===== src/rtl/vend_mux_ctrl_if.sv =====
// Coin/pay panel bundle: raw active-low buttons toward the controller,
// multiplexed display and status pulses back toward the board.
interface vend_mux_ctrl_if #(
  parameter int DIGITS = 2
);
  logic              co5;
  logic              co10;
  logic              co50;
  logic              pay;
  logic              cancel;
  logic [6:0]        seg;
  logic [DIGITS-1:0] ctrl;
  logic              payok;
  logic              change;
  logic              reject;
  logic              err;

  // Board side: drives the buttons, observes display and status.
  modport master (
    output co5, co10, co50, pay, cancel,
    input  seg, ctrl, payok, change, reject, err
  );

  // Controller side.
  modport slave (
    input  co5, co10, co50, pay, cancel,
    output seg, ctrl, payok, change, reject, err
  );
endinterface


===== src/rtl/vend_mux_ctrl.sv =====
// Vending controller: synchronises and debounces the panel buttons, keeps a
// saturating credit, vends at PRICE, pays change as a pulse train and scans an
// N-digit active-low 7-segment display showing the credit in decimal.
module vend_mux_ctrl #(
  parameter int PRICE       = 15,
  parameter int MAX_CREDIT  = 95,
  parameter int DIGITS      = 2,
  parameter int DB_CYCLES   = 500000,
  parameter int SCAN_DIV    = 500000,
  parameter int VEND_CYCLES = 1000,
  parameter int PULSE_GAP   = 1000
) (
  input  logic           ck,
  input  logic           reset,
  vend_mux_ctrl_if.slave pnl
);

  localparam int CW  = $clog2(MAX_CREDIT + 1);
  localparam int DBW = $clog2(DB_CYCLES + 1);
  localparam int SCW = $clog2(SCAN_DIV + 1);
  localparam int VCW = $clog2(VEND_CYCLES + 1);
  localparam int GCW = $clog2(PULSE_GAP + 1);

  typedef enum logic [1:0] {COLLECT = 2'd0, VEND = 2'd1, CHANGE = 2'd2} state_t;

  // Binary to packed BCD (four digits) by shift-and-add-3.
  function automatic logic [15:0] bin2bcd(input logic [13:0] bin);
    logic [29:0] sh;
    sh = {16'd0, bin};
    for (int i = 0; i < 14; i++) begin
      for (int d = 0; d < 4; d++) begin
        if (sh[14+4*d +: 4] >= 4'd5) sh[14+4*d +: 4] = sh[14+4*d +: 4] + 4'd3;
        else                         sh[14+4*d +: 4] = sh[14+4*d +: 4];
      end
      sh = sh << 1;
    end
    return sh[29:14];
  endfunction

  // Active-low gfedcba pattern for one decimal digit.
  function automatic logic [6:0] seg_of(input logic [3:0] d);
    case (d)
      4'd0:    return 7'h40;
      4'd1:    return 7'h79;
      4'd2:    return 7'h24;
      4'd3:    return 7'h30;
      4'd4:    return 7'h19;
      4'd5:    return 7'h12;
      4'd6:    return 7'h02;
      4'd7:    return 7'h78;
      4'd8:    return 7'h00;
      4'd9:    return 7'h10;
      default: return 7'h7F;
    endcase
  endfunction

  // Button bit order: 0 co5, 1 co10, 2 co50, 3 pay, 4 cancel.
  logic [4:0]     raw_s;
  logic [4:0]     s1_r, s2_r, lvl_r, ev_r;
  logic [DBW-1:0] db_cnt_r [5];

  state_t         state_r, state_nxt;
  logic [CW-1:0]  credit_r, credit_nxt;
  logic [VCW-1:0] vcnt_r, vcnt_nxt;
  logic [GCW-1:0] gcnt_r, gcnt_nxt;
  logic           payok_r, payok_nxt, change_r, change_nxt;
  logic           reject_r, reject_nxt, err_r, err_nxt;
  logic           coin_any_s;
  logic [15:0]    coin_val_s, sum_s;

  logic [SCW-1:0]    scan_cnt_r;
  logic [1:0]        digit_r;
  logic [15:0]       bcd_s, high_s;
  logic [3:0]        dig_val_s;
  logic              blank_s;
  logic [6:0]        seg_r;
  logic [DIGITS-1:0] ctrl_r;

  assign raw_s = {pnl.cancel, pnl.pay, pnl.co50, pnl.co10, pnl.co5};

  // Two-flop synchroniser plus counting debouncer; event on debounced fall.
  always_ff @(posedge ck or negedge reset) begin
    if (!reset) begin
      s1_r  <= 5'b11111;
      s2_r  <= 5'b11111;
      lvl_r <= 5'b11111;
      ev_r  <= 5'b00000;
      for (int i = 0; i < 5; i++) db_cnt_r[i] <= {DBW{1'b0}};
    end else begin
      s1_r <= raw_s;
      s2_r <= s1_r;
      for (int i = 0; i < 5; i++) begin
        if (s2_r[i] != lvl_r[i]) begin
          if (db_cnt_r[i] == DBW'(DB_CYCLES - 1)) begin
            lvl_r[i]    <= s2_r[i];
            db_cnt_r[i] <= {DBW{1'b0}};
            ev_r[i]     <= ~s2_r[i];
          end else begin
            db_cnt_r[i] <= db_cnt_r[i] + 1'b1;
            ev_r[i]     <= 1'b0;
          end
        end else begin
          db_cnt_r[i] <= {DBW{1'b0}};
          ev_r[i]     <= 1'b0;
        end
      end
    end
  end

  // Highest-value coin wins when several arrive together.
  always_comb begin
    coin_any_s = |ev_r[2:0];
    coin_val_s = 16'd0;
    if (ev_r[2])      coin_val_s = 16'd50;
    else if (ev_r[1]) coin_val_s = 16'd10;
    else if (ev_r[0]) coin_val_s = 16'd5;
    else              coin_val_s = 16'd0;
    sum_s = 16'(credit_r) + coin_val_s;
  end

  // Next-state and next-output logic of the vend FSM.
  always_comb begin
    state_nxt  = state_r;
    credit_nxt = credit_r;
    vcnt_nxt   = vcnt_r;
    gcnt_nxt   = gcnt_r;
    payok_nxt  = 1'b0;
    change_nxt = 1'b0;
    reject_nxt = 1'b0;
    err_nxt    = 1'b0;
    case (state_r)
      COLLECT: begin
        if (ev_r[4]) begin
          if (credit_r != {CW{1'b0}}) begin
            state_nxt  = CHANGE;
            change_nxt = 1'b1;
            gcnt_nxt   = {GCW{1'b0}};
          end else begin
            state_nxt  = COLLECT;
          end
        end else if (ev_r[3]) begin
          if (credit_r >= CW'(PRICE)) begin
            credit_nxt = credit_r - CW'(PRICE);
            state_nxt  = VEND;
            payok_nxt  = 1'b1;
            vcnt_nxt   = {VCW{1'b0}};
          end else begin
            err_nxt    = 1'b1;
          end
        end else if (coin_any_s) begin
          if (sum_s <= 16'(MAX_CREDIT)) credit_nxt = CW'(sum_s);
          else                          reject_nxt = 1'b1;
        end else begin
          state_nxt = COLLECT;
        end
      end
      VEND: begin
        reject_nxt = coin_any_s;
        if (vcnt_r == VCW'(VEND_CYCLES - 1)) begin
          if (credit_r != {CW{1'b0}}) begin
            state_nxt  = CHANGE;
            change_nxt = 1'b1;
            gcnt_nxt   = {GCW{1'b0}};
          end else begin
            state_nxt  = COLLECT;
          end
        end else begin
          payok_nxt = 1'b1;
          vcnt_nxt  = vcnt_r + 1'b1;
        end
      end
      CHANGE: begin
        reject_nxt = coin_any_s;
        // The pulse cycle retires 5 units; the last one ends the train.
        if (change_r && (credit_r <= CW'(5))) begin
          credit_nxt = {CW{1'b0}};
          state_nxt  = COLLECT;
          gcnt_nxt   = {GCW{1'b0}};
        end else begin
          if (change_r) credit_nxt = credit_r - CW'(5);
          else          credit_nxt = credit_r;
          if (gcnt_r == GCW'(PULSE_GAP - 1)) begin
            gcnt_nxt   = {GCW{1'b0}};
            change_nxt = 1'b1;
          end else begin
            gcnt_nxt   = gcnt_r + 1'b1;
          end
        end
      end
      default: begin
        state_nxt  = COLLECT;
        credit_nxt = {CW{1'b0}};
      end
    endcase
  end

  // FSM state, credit and registered status pulses.
  always_ff @(posedge ck or negedge reset) begin
    if (!reset) begin
      state_r  <= COLLECT;
      credit_r <= {CW{1'b0}};
      vcnt_r   <= {VCW{1'b0}};
      gcnt_r   <= {GCW{1'b0}};
      payok_r  <= 1'b0;
      change_r <= 1'b0;
      reject_r <= 1'b0;
      err_r    <= 1'b0;
    end else begin
      state_r  <= state_nxt;
      credit_r <= credit_nxt;
      vcnt_r   <= vcnt_nxt;
      gcnt_r   <= gcnt_nxt;
      payok_r  <= payok_nxt;
      change_r <= change_nxt;
      reject_r <= reject_nxt;
      err_r    <= err_nxt;
    end
  end

  // Select the decimal digit under scan and decide whether it is a leading zero.
  always_comb begin
    bcd_s     = bin2bcd(14'(credit_r));
    high_s    = bcd_s >> {digit_r, 2'b00};
    dig_val_s = high_s[3:0];
    blank_s   = (digit_r != 2'd0) && (high_s == 16'd0);
  end

  // Digit scan timer and registered segment/enable drive.
  always_ff @(posedge ck or negedge reset) begin
    if (!reset) begin
      scan_cnt_r <= {SCW{1'b0}};
      digit_r    <= 2'd0;
      seg_r      <= 7'h40;
      ctrl_r     <= ~(DIGITS'(1'b1));
    end else begin
      if (scan_cnt_r == SCW'(SCAN_DIV - 1)) begin
        scan_cnt_r <= {SCW{1'b0}};
        if (digit_r == 2'(DIGITS - 1)) digit_r <= 2'd0;
        else                           digit_r <= digit_r + 2'd1;
      end else begin
        scan_cnt_r <= scan_cnt_r + 1'b1;
      end
      seg_r  <= blank_s ? 7'h7F : seg_of(dig_val_s);
      ctrl_r <= ~(DIGITS'(1'b1) << digit_r);
    end
  end

  assign pnl.seg    = seg_r;
  assign pnl.ctrl   = ctrl_r;
  assign pnl.payok  = payok_r;
  assign pnl.change = change_r;
  assign pnl.reject = reject_r;
  assign pnl.err    = err_r;

endmodule


===== src/flat_wrapper.sv =====
// flat-port wrapper written by rule: the top's interface ports become plain ports
module vend_mux_ctrl_flat 
#(
  parameter int PRICE       = 15,
  parameter int MAX_CREDIT  = 95,
  parameter int DIGITS      = 2,
  parameter int DB_CYCLES   = 500000,
  parameter int SCAN_DIV    = 500000,
  parameter int VEND_CYCLES = 1000,
  parameter int PULSE_GAP   = 1000
)
  (ck, reset, pnl_co5, pnl_co10, pnl_co50, pnl_pay, pnl_cancel, pnl_seg, pnl_ctrl, pnl_payok, pnl_change, pnl_reject, pnl_err);
  vend_mux_ctrl_if #(.DIGITS(DIGITS)) pnl_i ();
  input  logic ck;
  input  logic reset;
  input wire logic [$bits(pnl_i.co5)-1:0] pnl_co5;
  input wire logic [$bits(pnl_i.co10)-1:0] pnl_co10;
  input wire logic [$bits(pnl_i.co50)-1:0] pnl_co50;
  input wire logic [$bits(pnl_i.pay)-1:0] pnl_pay;
  input wire logic [$bits(pnl_i.cancel)-1:0] pnl_cancel;
  output wire logic [$bits(pnl_i.seg)-1:0] pnl_seg;
  output wire logic [$bits(pnl_i.ctrl)-1:0] pnl_ctrl;
  output wire logic [$bits(pnl_i.payok)-1:0] pnl_payok;
  output wire logic [$bits(pnl_i.change)-1:0] pnl_change;
  output wire logic [$bits(pnl_i.reject)-1:0] pnl_reject;
  output wire logic [$bits(pnl_i.err)-1:0] pnl_err;
  assign pnl_i.co5 = pnl_co5;
  assign pnl_i.co10 = pnl_co10;
  assign pnl_i.co50 = pnl_co50;
  assign pnl_i.pay = pnl_pay;
  assign pnl_i.cancel = pnl_cancel;
  assign pnl_seg = pnl_i.seg;
  assign pnl_ctrl = pnl_i.ctrl;
  assign pnl_payok = pnl_i.payok;
  assign pnl_change = pnl_i.change;
  assign pnl_reject = pnl_i.reject;
  assign pnl_err = pnl_i.err;
  vend_mux_ctrl #(.PRICE(PRICE), .MAX_CREDIT(MAX_CREDIT), .DIGITS(DIGITS), .DB_CYCLES(DB_CYCLES), .SCAN_DIV(SCAN_DIV), .VEND_CYCLES(VEND_CYCLES), .PULSE_GAP(PULSE_GAP)) u_core (.ck(ck), .reset(reset), .pnl(pnl_i));
endmodule

===== config.mk =====
export PLATFORM = ihp-sg13g2
export DESIGN_NAME = vend_mux_ctrl_flat
export DESIGN_NICKNAME = d
export VERILOG_FILES = /design/src/rtl/vend_mux_ctrl_if.sv /design/src/rtl/vend_mux_ctrl.sv /design/src/flat_wrapper.sv
export SDC_FILE = /design/constraint.sdc
export NUM_CORES = 1
export LEC_CHECK = 0
export BUFFER_PORTS_ARGS = -buffer_cell sg13g2_buf_2
export CORE_MARGIN = 24
export CORE_UTILIZATION = 55
export CTS_BUF_LIST = sg13g2_buf_8
export DETAILED_ROUTE_END_ITERATION = 16
export MAX_ROUTING_LAYER = Metal4
export PLACE_DENSITY = 0.85
export SYNTH_ARGS = -nofsm -noshare
export SYNTH_HDL_FRONTEND = slang
export SYNTH_SLANG_ARGS = --single-unit

===== constraint.sdc =====
create_clock -name ck -period 2.8 [get_ports ck]
set_input_delay 0.28 -clock ck [delete_from_list [all_inputs] [get_ports ck]]
set_output_delay 0.28 -clock ck [all_outputs]
set_load 0.02 [all_outputs]

## Word level (Yosys, flattened, before mapping)

Memories as Yosys holds them, arrays and structs flattened.
Cells that the tools add are included.

- Register bits: 178
- Bits in read-only memories: 112
- Output and inout bits: 13
- Logic and storage cells: 225
- Memories kept: 1

Memory list:

| memory | words | width | rd ports | clocked after memory_dff | write ports | line | source |
|---|---|---|---|---|---|---|---|
| (no name shown) | 16 | 7 | 1 | 0 | 0 | vend_mux_ctrl.sv:42 | `case (d)` |

- Add/sub/neg operators: 30
- $lt $le $gt $ge: 21
- Equality and inequality tests: 29
- Shift-type cells: 2
- Muxes and demuxes: 91
- Bitwise operators: 7
- Reduce and logical (&&, ||, !) cells: 19

Operators with widths:

| operator | count |
|---|---|
| 2-to-1 mux 19 bit | 11 |
| adder 19 x 1 -> 19 bit (second input constant) | 6 |
| == test 19 bit (second input constant) | 6 |
| 2-to-1 mux 10 bit | 9 |
| 2-to-1 mux 4 bit | 16 |
| greater-or-equal comparator 4 x 3 -> 1 bit (second input constant) | 14 |
| 2-to-1 mux 7 bit | 8 |
| adder 4 x 2 -> 4 bit (second input constant) | 12 |
| case mux 10 bit (3 select lines) | 1 |
| 2-to-1 mux 1 bit | 27 |
| case mux 7 bit (3 select lines) | 1 |
| adder 10 x 1 -> 10 bit (second input constant) | 2 |
| == test 10 bit (second input constant) | 2 |
| case mux 10 bit (2 select lines) | 1 |
| <= comparator 16 x 7 -> 1 bit (second input constant) | 1 |
| logical NOT 16 bit | 1 |
| 2-to-1 mux 2 bit | 8 |
| right shift 16 x 4 -> 16 bit | 1 |
| adder 1 x 2 -> 3 bit (second input constant) | 4 |
| greater-or-equal comparator 1 x 3 -> 1 bit (second input constant) | 4 |
| 2-to-1 mux 3 bit | 4 |
| != test 2 x 1 -> 1 bit (second input constant) | 5 |
| AND reduction 2 bit | 5 |
| != test 3 x 1 -> 1 bit (second input constant) | 3 |
| other kinds (32) | 47 |

## Depth between registers and ports, before layout

Gate-level depths: netlist of the first run.

- Depth in word-level cells: 16
- Depth in mapped cells: 11
- Depth with buffers taken out: 8

## Worst setup path after synthesis of the first run

Ideal clock, no wire load.

- Path type: reg-to-reg
- Start point: register u_core.scan_cnt_r[1]
- End point: register u_core.scan_cnt_r[18]
- Data arrival time: 1.286 ns
- Slack: 1.392 ns
- Stages on the path, launching flop included: 11
- Path buffers: 2
- Period minus slack after synthesis: 1.408 ns
- Cells stage by stage: dfrbpq_1 -> and4_1 -> buf_1 -> nand4_1 -> nor2_2 -> and4_1 -> buf_1 -> nand2_1 -> nor2_1 -> xnor2_1 -> nor2_1

- Cells in the longest elaborated chain, start to end: 2
- Elaborated cells on any way between the ends: 3
- Classes of those cells: 1 x add/sub; 1 x eq/ne; 1 x mux

RTL lines:

| item | line | source |
|---|---|---|
| from (decl) | vend_mux_ctrl.sv:71 | `logic [SCW-1:0] scan_cnt_r;` |
| from (signal assigned) | vend_mux_ctrl.sv:231 | `scan_cnt_r <= {SCW{1'b0}};` |
| from (signal assigned) | vend_mux_ctrl.sv:237 | `scan_cnt_r <= {SCW{1'b0}};` |
| from (signal assigned) | vend_mux_ctrl.sv:241 | `scan_cnt_r <= scan_cnt_r + 1'b1;` |
| adder 19 x 1 -> 19 bit or == test 19 bit (tied branches) | vend_mux_ctrl.sv:241, vend_mux_ctrl.sv:236 |  |
| 2-to-1 mux 19 bit * | vend_mux_ctrl.sv:236 | `if (scan_cnt_r == SCW'(SCAN_DIV - 1)) begin` |

Mark *: on every way between the ends. The rest lies on a longest branch, timed or not.
A chain may end at the register's enable or synchronous reset.

## Final worst setup path of the first run

- Start point: register u_core.credit_r[2]
- End point: register u_core.seg_r[3] (netlist: u_core.pnl.seg[3])

- Cells in the longest elaborated chain, start to end: 8
- Elaborated cells on any way between the ends: 14
- Classes of those cells: 3 x add/sub; 3 x order compare; 1 x shift; 4 x mux; 2 x reduce/logical; 1 x memory

RTL lines:

| item | line | source |
|---|---|---|
| from (decl) | vend_mux_ctrl.sv:63 | `logic [CW-1:0] credit_r, credit_nxt;` |
| from (signal assigned) | vend_mux_ctrl.sv:201 | `credit_r <= {CW{1'b0}};` |
| from (signal assigned) | vend_mux_ctrl.sv:210 | `credit_r <= credit_nxt;` |
| adder 4 x 2 -> 4 bit or greater-or-equal comparator 4 x 3 -> 1 bit (tied branches) | vend_mux_ctrl.sv:32 | `if (sh[14+4*d +: 4] >= 4'd5) sh[14+4*d +: 4] = sh[14+4*d +: 4] + 4'd3;` |
| 2-to-1 mux 4 bit * | vend_mux_ctrl.sv:32 |  |
| adder 4 x 2 -> 4 bit or greater-or-equal comparator 4 x 3 -> 1 bit (tied branches) | vend_mux_ctrl.sv:32 |  |
| 2-to-1 mux 4 bit | vend_mux_ctrl.sv:32 |  |
| right shift 16 x 4 -> 16 bit * | vend_mux_ctrl.sv:223 | `high_s = bcd_s >> {digit_r, 2'b00};` |
| branches (longest 2 deep; another with memory read (16 x 7 bit)) | -- |  |
| 2-to-1 mux 7 bit * | vend_mux_ctrl.sv:243 | `seg_r <= blank_s ? 7'h7F : seg_of(dig_val_s);` |
| to (signal assigned) | vend_mux_ctrl.sv:243 |  |
| to (decl) | vend_mux_ctrl.sv:76 | `logic [6:0] seg_r;` |

Every way passes the cells marked *.

==> reports/metrics.csv, run 1 <==
metric;value;unit
status;finished, violations left;
violations;fanout limit;
cts.htree.levels;5;
pre_cts_ws;0.9104;ns
start_util;56.56;%
finalMaxSlewViolations;0;
startpoint_type;flip-flop;
viasPerCell;6.441;
layout_common_cells;dfrbpq_1 (178), nor2_1 (160), xnor2_1 (69), nand2_1 (67), buf_1 (60);
drc;0;
tightest_slew;0.3216;ns
worstHoldStart;pnl_co50;
ys_ff_latch;178;
path_class;flip-flop to flip-flop;
clock-skew-final;0.01198;ns
num_vias;6976;
fin_ws;0.8495;ns
n_tap_cell;0;
rr_startpoint;u_core.credit_r[2]$_DFFE_PN0P_;
dieHeight;222.6;um
slew_headroom;87.18;%
cp.required;2.99;ns
wire_per_inst;22.30;um
peakVddDrop;4.166;mV
yosys_warnings;1;
mostFrequentLayoutCell;dfrbpq_1;
core-area;29640;um2
p_leak;821.8;nW
critPathMaxStageDelay;0.22;ns
routed-wl-metal3;10250;um
fmax;512.7;MHz
num_io_pins;20;
die-area;49540;um2
clk_pin_slew;0.03;ns
syn_area;16760;um2
cp.arrival;2.14;ns
whs_path_depth;2;
fin_crit;1.951;ns
root_buffer;buf_8;
reg2regPathDepth;11;
numPortBuffers;19;
powerDensity;307.2;nW/um2
gp_congestion;0.5815;
postCtsHoldBufs;0;
synth_cell_types;34;
syn_area_per_cell;16.81;um2
wl_metal4;883;um
drv_fanout;1;
worstSetupStartpoint;u_core.credit_r[2]$_DFFE_PN0P_;
final_hold_viol_count;0;
path_max_fanout;8;
synthesis.nets;1004;
dr.pass1.iters;5;
cpMaxStageDelayCell;a221oi_1;
top_layer;Metal4;
die_w;222.6;um
synth_cells;997;
cp_num_buf_inv;4;
row_count;45;
syn_to_final_growth;8.161;%
wl_metal2;13010;um
crit_chain;buf_1 > buf_1 > buf_1 > nor2_1 > a221oi_1 > nand4_1 > a21oi_2 > buf_1 > nor2_2 > nor4_2 > a21o_1;
fin_setup_tns;0;ns
first_iter_violations;467;
hp-class;input port to flip-flop;
drive_gt1_share;7.941;%
clk_latency;0.31;ns
grt_max_degree;17;
timing.final.crit_share;69.66;%
grt_remaining_overflow;0;
grt_pass1_wl;40960;um
r2r_end;u_core.pnl.seg[3]$_DFF_PN0_;
cp_top_family;buffers and inverters;
dp_hpwl;17430;um
clkSinkCount;178;
antenna_cells;0;
drv_cap;0;
rsz0062_at_grt;no;
reg2reg_slack;0.85;ns
whs_endpoint;u_core.s1_r[2]$_DFF_PN1_;
antenna_found_initial;0;
drtAntennaViolNets;0;
layout.nets;1078;
timing.critical_path.mode_cell;buf_1;
grt_use_total;9.343;%
drt-total-wl;24150;um
post_cts_resized;0;
ys_seq_area_share;52.02;%
cts-buffers-inserted;49;
fillers;1463;
worstSetupEndpointType;flip-flop;
yosys_most_used_dff;dfrbpq_1;
setup_violations;0;
grt_pass1_vias;7021;
cts_tree;built;
cts_setup_buffers;0;
clk_path_buf_depth;3;
[stage by stage]
step           total power [W]  area [um2]  hold slack, ns  cells  utilization, %
2_1_floorplan         0.003528       16760          0.1836    997               -
3_3_place_gp          0.003574       16900          0.1855   1020           57.02
3_5_place_dp          0.003577       16900          0.1861   1020           57.02
4_1_cts               0.005598       18130         0.05100   1083           61.18
5_1_grt               0.005719       18130         0.02586   1083           61.18
6_report              0.005570       18130         0.07583   1083           61.18
[flip-flops by register name (all words and copies together), names as in the netlist]
name,count
u_core.state_r,2
u_core.pnl.reject,1
u_core.pnl.seg,7
u_core.pnl.err,1
u_core.pnl.ctrl,2
u_core.s1_r,5
u_core.scan_cnt_r,19
u_core.ev_r,5
u_core.gcnt_r,10
u_core.lvl_r,5
u_core.pnl.payok,1
u_core.db_cnt_r,95
u_core.s2_r,5
u_core.credit_r,7
u_core.digit_r,2
u_core.vcnt_r,10
u_core.pnl.change,1
[worst max-delay path by stage]
stage	endpoint	slack, ns	depth (start not counted)
finish	u_core.pnl.seg[3]$_DFF_PN0_	0.85	11
detailed placement	u_core.pnl.seg[3]$_DFF_PN0_	0.91	11
floorplan	u_core.scan_cnt_r[18]$_DFF_PN0_	1.39	10
CTS	u_core.pnl.seg[3]$_DFF_PN0_	0.91	11
global route	u_core.pnl.seg[3]$_DFF_PN0_	0.73	11
global placement	u_core.pnl.seg[3]$_DFF_PN0_	1.01	11
[where the power goes]
group          switching (W)  internal (W)
Sequential         0.0000140       0.00346
Clock               0.000727       0.00130
Combinational      0.0000521     0.0000225
[final cells by class]
cell class	count	area (um2)	share of cell area [%]
Multi-Input combinational cell	712	7276	40.13
Clock buffer	49	1156	6.374
Sequential cell	178	8720	48.09
Timing Repair Buffer	83	644.1	3.552
Clock inverter	14	76.20	0.4203
Inverter	47	259.5	1.431
[Yosys cell counts (14+ instances only)]
master,number,area [um2]
and3_1,14,177.8
nor3_1,16,145.2
and2_1,29,263.1
xnor2_1,69,1002
a21oi_1,35,317.5
nand2b_1,16,145.2
nand3_1,39,353.8
dfrbpq_1,178,8720
a21o_1,18,228.6
buf_1,43,312.1
nor4_1,25,272.2
nor2_1,160,1161
nand4_1,26,283.0
nand2_1,67,486.3
inv_1,45,244.9
xor2_1,55,798.3
o21ai_1,53,480.8
a22oi_1,14,151.9
[per-layer routing]
metal | vias to the layer above | GRT usage [%]
Metal1 | 3646 | -
Metal5 | - | -
Metal3 | 194 | 10.07
Metal4 | 0 | 0.1076
Metal2 | 3136 | 17.65
[logic make-up (layout without fill, tap and decap cells)]
logic type,Yosys count,count (layout),synth area share [%]
flip-flops,178,178,52.02
AO/OA/AOI/OAI,130,130,7.898
AND/OR/NAND/NOR,449,449,23.79
XOR/XNOR,124,124,10.74
multiplexers,9,9,0.9742
buffers and inverters,107,193,4.579
Note: power is estimated with default switching activity, not from simulation.
==> run 2: changes to the inputs <==
clock period = 1.9 ns   (was 2.8 ns; I/O delays follow)
==> reports/metrics.csv, run 2 (synthesis gave the netlist of run 1 again) <==
metric;value;unit
clk_latency;0.31;ns
grt_remaining_overflow;0;
cp.required;2.08;ns
first_iter_violations;414;
start_util;56.56;%
reg2reg_slack;0.20;ns
rsz0062_at_grt;no;
num_vias;6994;
cts.htree.levels;5;
final_hold_viol_count;0;
finalMaxSlewViolations;0;
layout_common_cells;dfrbpq_1 (178), nor2_1 (160), xnor2_1 (69), buf_1 (69), nand2_1 (67);
dp_hpwl;17880;um
grt_pass1_wl;41680;um
row_count;45;
cp.arrival;1.88;ns
hp-class;input port to async pin;
status;finished, violations left;
cp_num_buf_inv;2;
critPathMaxStageDelay;0.29;ns
post_cts_resized;0;
timing.final.crit_share;89.63;%
dr.pass1.iters;5;
p_leak;818.2;nW
drv_fanout;1;
clk_path_buf_depth;3;
rr_startpoint;u_core.credit_r[2]$_DFFE_PN0P_;
mostFrequentLayoutCell;dfrbpq_1;
drv_cap;0;
powerDensity;450.3;nW/um2
startpoint_type;flip-flop;
path_max_fanout;8;
grt_max_degree;17;
syn_to_final_growth;9.016;%
antenna_found_initial;0;
clkSinkCount;178;
grt_pass1_vias;7026;
num_io_pins;20;
clock-skew-final;0.009818;ns
grt_use_total;9.518;%
fin_crit;1.703;ns
worstSetupEndpointType;flip-flop;
fin_ws;0.1970;ns
cts_tree;built;
die-area;49540;um2
tightest_slew;0.3100;ns
die_w;222.6;um
core-area;29640;um2
drtAntennaViolNets;0;
slew_headroom;87.64;%
largest_reg_flops;95;
crit_chain;buf_1 > buf_1 > xor2_1 > o21ai_1 > nand3_1 > o21ai_1 > nand3_1 > and3_1 > nor4_2 > a21o_1;
violations;fanout limit;
gp_congestion;0.5916;
cpMaxStageDelayCell;nand3_1;
fmax;587.2;MHz
drc;0;
regMostFlops;u_core.db_cnt_r;
numPortBuffers;19;
cts_setup_buffers;0;
antenna_cells;0;
drt-total-wl;24790;um
cts-buffers-inserted;49;
setup_violations;0;
n_tap_cell;0;
viasPerCell;6.387;
pre_cts_ws;0.2546;ns
cp_top_family;simple AND/OR/NAND/NOR gates;
layout.nets;1090;
fin_setup_tns;0;ns
peakVddDrop;8.138;mV
reg.largest.list;u_core.db_cnt_r: 95 flops, u_core.scan_cnt_r: 19 flops;
wire_per_inst;22.64;um
drive_gt1_share;7.671;%
dieHeight;222.6;um
root_buffer;buf_8;
path_class;flip-flop to flip-flop;
clk_pin_slew;0.03;ns
reg2regPathDepth;10;
r2r_end;u_core.pnl.seg[3]$_DFF_PN0_;
-- run 2: cell count changes in the layout (fill, tap and decap cells not counted), sizes merged --
cell	previous run	this run
dlygate4sd3	0	5
buf	132	139
-- run 2: layout make-up --
type	instances	area [um2]
flip-flops and latches	178	8720
repair buffers	95	787.5
multi-input cells	712	7276
clock buffers	49	1156
inverters	47	259.5
clock inverters	14	76.20
fillers	1431	11360
-- run 2: where the power goes --
part	switching [W]	internal (W)
registers	0.0000208	0.00510
logic	0.0000794	0.0000403
clock network	0.00108	0.00191
-- run 2: worst max path at each step --
stage,slack [ns],end,startpoint,cells after the start
2_1_floorplan,0.49,u_core.scan_cnt_r[18]$_DFF_PN0_,u_core.scan_cnt_r[1]$_DFF_PN0_,10
3_3_place_gp,0.34,u_core.pnl.seg[3]$_DFF_PN0_,u_core.credit_r[5]$_DFFE_PN0P_,9
3_5_place_dp,0.25,u_core.pnl.seg[3]$_DFF_PN0_,u_core.credit_r[2]$_DFFE_PN0P_,10
4_1_cts,0.25,u_core.pnl.seg[3]$_DFF_PN0_,u_core.credit_r[2]$_DFFE_PN0P_,10
5_1_grt,0.09,u_core.pnl.seg[3]$_DFF_PN0_,u_core.credit_r[2]$_DFFE_PN0P_,10
6_report,0.20,u_core.pnl.seg[3]$_DFF_PN0_,u_core.credit_r[2]$_DFFE_PN0P_,10
-- run 2: what timing repair did --
item,in CTS,in global routing
setup endpoints to repair,0,0
hold buffers,5,0
endpoints found under the hold margin,5,0
-- run 2: through the flow --
stage | hold WS, ns | power (W) | utilization, % | instances | instance area (um2)
finish | 0.1613 | 0.008228 | 61.66 | 1095 | 18270
floorplan | 0.1836 | 0.005199 | - | 997 | 16760
global route | 0.1576 | 0.008450 | 61.66 | 1095 | 18270
global placement | 0.1847 | 0.005270 | 57.23 | 1027 | 16960
detailed placement | 0.1842 | 0.005274 | 57.23 | 1027 | 16960
CTS | 0.1543 | 0.008268 | 61.66 | 1095 | 18270
-- run 2: layer usage --
| metal | share of wire (%) | track usage (%) | vias up | routed length [um] |
|---|---|---|---|---|
| Metal2 | 54 | 17.94 | 3121 | 13470 |
| Metal1 | - | - | 3675 | - |
| Metal5 | 0 | - | - | 0 |
| Metal4 | 3.8 | 0.03588 | 0 | 941 |
| Metal3 | 42 | 10.35 | 198 | 10380 |
==> run 3: changes to the inputs <==
GPL_TIMING_DRIVEN = 0   (was unset)
==> reports/metrics.csv, run 3 (synthesis gave the netlist of run 1 again) <==
metric;value;unit
peakVddDrop;6.655;mV
hold_slack;0.1905;ns
fillers;1440;
gp_congestion;0.5935;
num_io_pins;20;
layout_common_cells;dfrbpq_1 (178), nor2_1 (160), buf_1 (100), xnor2_1 (69), nand2_1 (67);
cp_num_buf_inv;6;
cp_top_family;buffers and inverters;
tightest_slew;0.2830;ns
reg.largest.list;u_core.db_cnt_r: 95 flops, u_core.scan_cnt_r: 19 flops;
die-area;49540;um2
finalPower;0.008254;W
drive_gt1_share;9.991;%
first_iter_violations;382;
whs_endpoint;u_core.s2_r[2]$_DFF_PN1_;
dr.pass1.iters;4;
wire_per_inst;23.77;um
final_hold_viol_count;0;
p_seq_share;62.0;%
clk_path_buf_depth;3;
dp_hpwl;19660;um
viasPerCell;6.400;
numPortBuffers;19;
cts-buffers-inserted;49;
path_class;flip-flop to flip-flop;
reg2regPathDepth;12;
powerDensity;438.7;nW/um2
reg2reg_slack;0.04;ns
p_leak;788.4;nW
switchingPower;0.001206;W
num_vias;7366;
status;finished, violations left;
die_w;222.6;um
dieHeight;222.6;um
grt_pass1_vias;7416;
internal_power;0.007047;W
cp.arrival;2.04;ns
wl_metal2;14620;um
r2r_end;u_core.pnl.seg[3]$_DFF_PN0_;
pre_cts_ws;-0.1883;ns
drtAntennaViolNets;0;
syn_to_final_growth;12.24;%
swShare;14.61;%
timing.critical_path.mode_cell;buf_2;
core-area;29640;um2
routed-wl-metal3;11240;um
cp.required;2.08;ns
grt_pass1_wl;45300;um
fin_setup_tns;0;ns
largest_reg_flops;95;
clock-skew-final;0.008482;ns
drv_cap;0;
clkSinkCount;178;
layout.nets;1146;
critPathMaxStageDelay;0.25;ns
worstSetupStartpoint;u_core.credit_r[5]$_DFFE_PN0P_;
grt_use_total;10.42;%
mostFrequentLayoutCell;dfrbpq_1;
cts.htree.levels;5;
post-route-util;63.48;%
wl_metal4;1493;um
multi_input_area;7327;um2
clk_latency;0.31;ns
cpMaxStageDelayCell;nor4_1;
start_util;56.56;%
rr_startpoint;u_core.credit_r[5]$_DFFE_PN0P_;
drt-total-wl;27360;um
antenna_found_initial;0;
grt_remaining_overflow;0;
root_buffer;buf_8;
timing.final.crit_share;97.65;%
slew_headroom;88.71;%
worstHoldStart;u_core.s1_r[2]$_DFF_PN1_;
fmax;539.0;MHz
seq_area;8720;um2
clk_pin_slew;0.03;ns
fin_ws;0.04467;ns
whs_path_depth;0;
startpoint_type;flip-flop;
grt_max_degree;17;
violations;fanout limit;
drc;0;
drv_fanout;1;
finalMaxSlewViolations;0;
row_count;45;
regMostFlops;u_core.db_cnt_r;
clock_power_share;36.5;%
worstSetupEndpointType;flip-flop;
path_max_fanout;8;
setup_violations;0;
hp-class;flip-flop to flip-flop;
n_tap_cell;0;
crit_chain;buf_4 > buf_2 > buf_2 > buf_2 > inv_1 > nand3_1 > a21oi_1 > nor4_1 > a221oi_1 > buf_4 > nor4_2 > a21o_1;
fin_crit;1.855;ns
antenna_cells;0;
comb_power_share;1.5;%
cts_tree;built;
[run 3: changes by cell type in the layout (fill, tap and decap cells not counted), sizes merged]
cell / previous run / this run
buf: 139 / 195
[run 3: layer usage]
metal	up-vias	part of all wire, %	global-route usage, %
Metal5	-	0	-
Metal4	0	5.5	0.1615
Metal3	282	41	11.13
Metal2	3292	53	19.75
Metal1	3792	-	-
[run 3: power groups by stage]
stage          clock, W  sequential [W]  combinational [W]
4_1_cts         0.00304         0.00512           0.000130
3_5_place_dp          0         0.00516           0.000123
2_1_floorplan         0         0.00516          0.0000410
5_1_grt         0.00320         0.00512           0.000143
3_3_place_gp          0         0.00518          0.0000998
6_report        0.00301         0.00512           0.000127
[run 3: worst max path at each step]
stage / depth (start not counted) / slack (ns) / end
3_3_place_gp: 1 / -0.72 / u_core.pnl.seg[6]$_DFF_PN1_
3_5_place_dp: 11 / -0.19 / u_core.credit_r[3]$_DFFE_PN0P_
4_1_cts: 12 / 0.009 / u_core.credit_r[3]$_DFFE_PN0P_
2_1_floorplan: 10 / 0.49 / u_core.scan_cnt_r[18]$_DFF_PN0_
5_1_grt: 13 / -0.05 / u_core.pnl.seg[5]$_DFF_PN0_
6_report: 12 / 0.04 / u_core.pnl.seg[3]$_DFF_PN0_
[run 3: timing repair]
item | CTS | global route
setup buffers | 1 | 3
resized for setup | 4 | 11
endpoints found under the hold margin | 5 | 0
pin swaps | 1 | 4
endpoints found under the setup margin | 8 | 12
hold buffers | 5 | 0
[run 3: layout make-up]
class                           instances  area share, %
Clock inverter                         14         0.4050
Multi-Input combinational cell        712          38.94
Sequential cell                       178          46.35
Timing Repair Buffer                   91          4.089
Clock buffer                           49          6.143
Inverter                               47          1.379
Buffer                                 60          2.700
[run 3: metrics by stage]
stage | instances | area [um2]
3_5_place_dp | 1079 | 17390
2_1_floorplan | 997 | 16760
5_1_grt | 1151 | 18820
4_1_cts | 1148 | 18730
6_report | 1151 | 18820
3_3_place_gp | 1016 | 16940
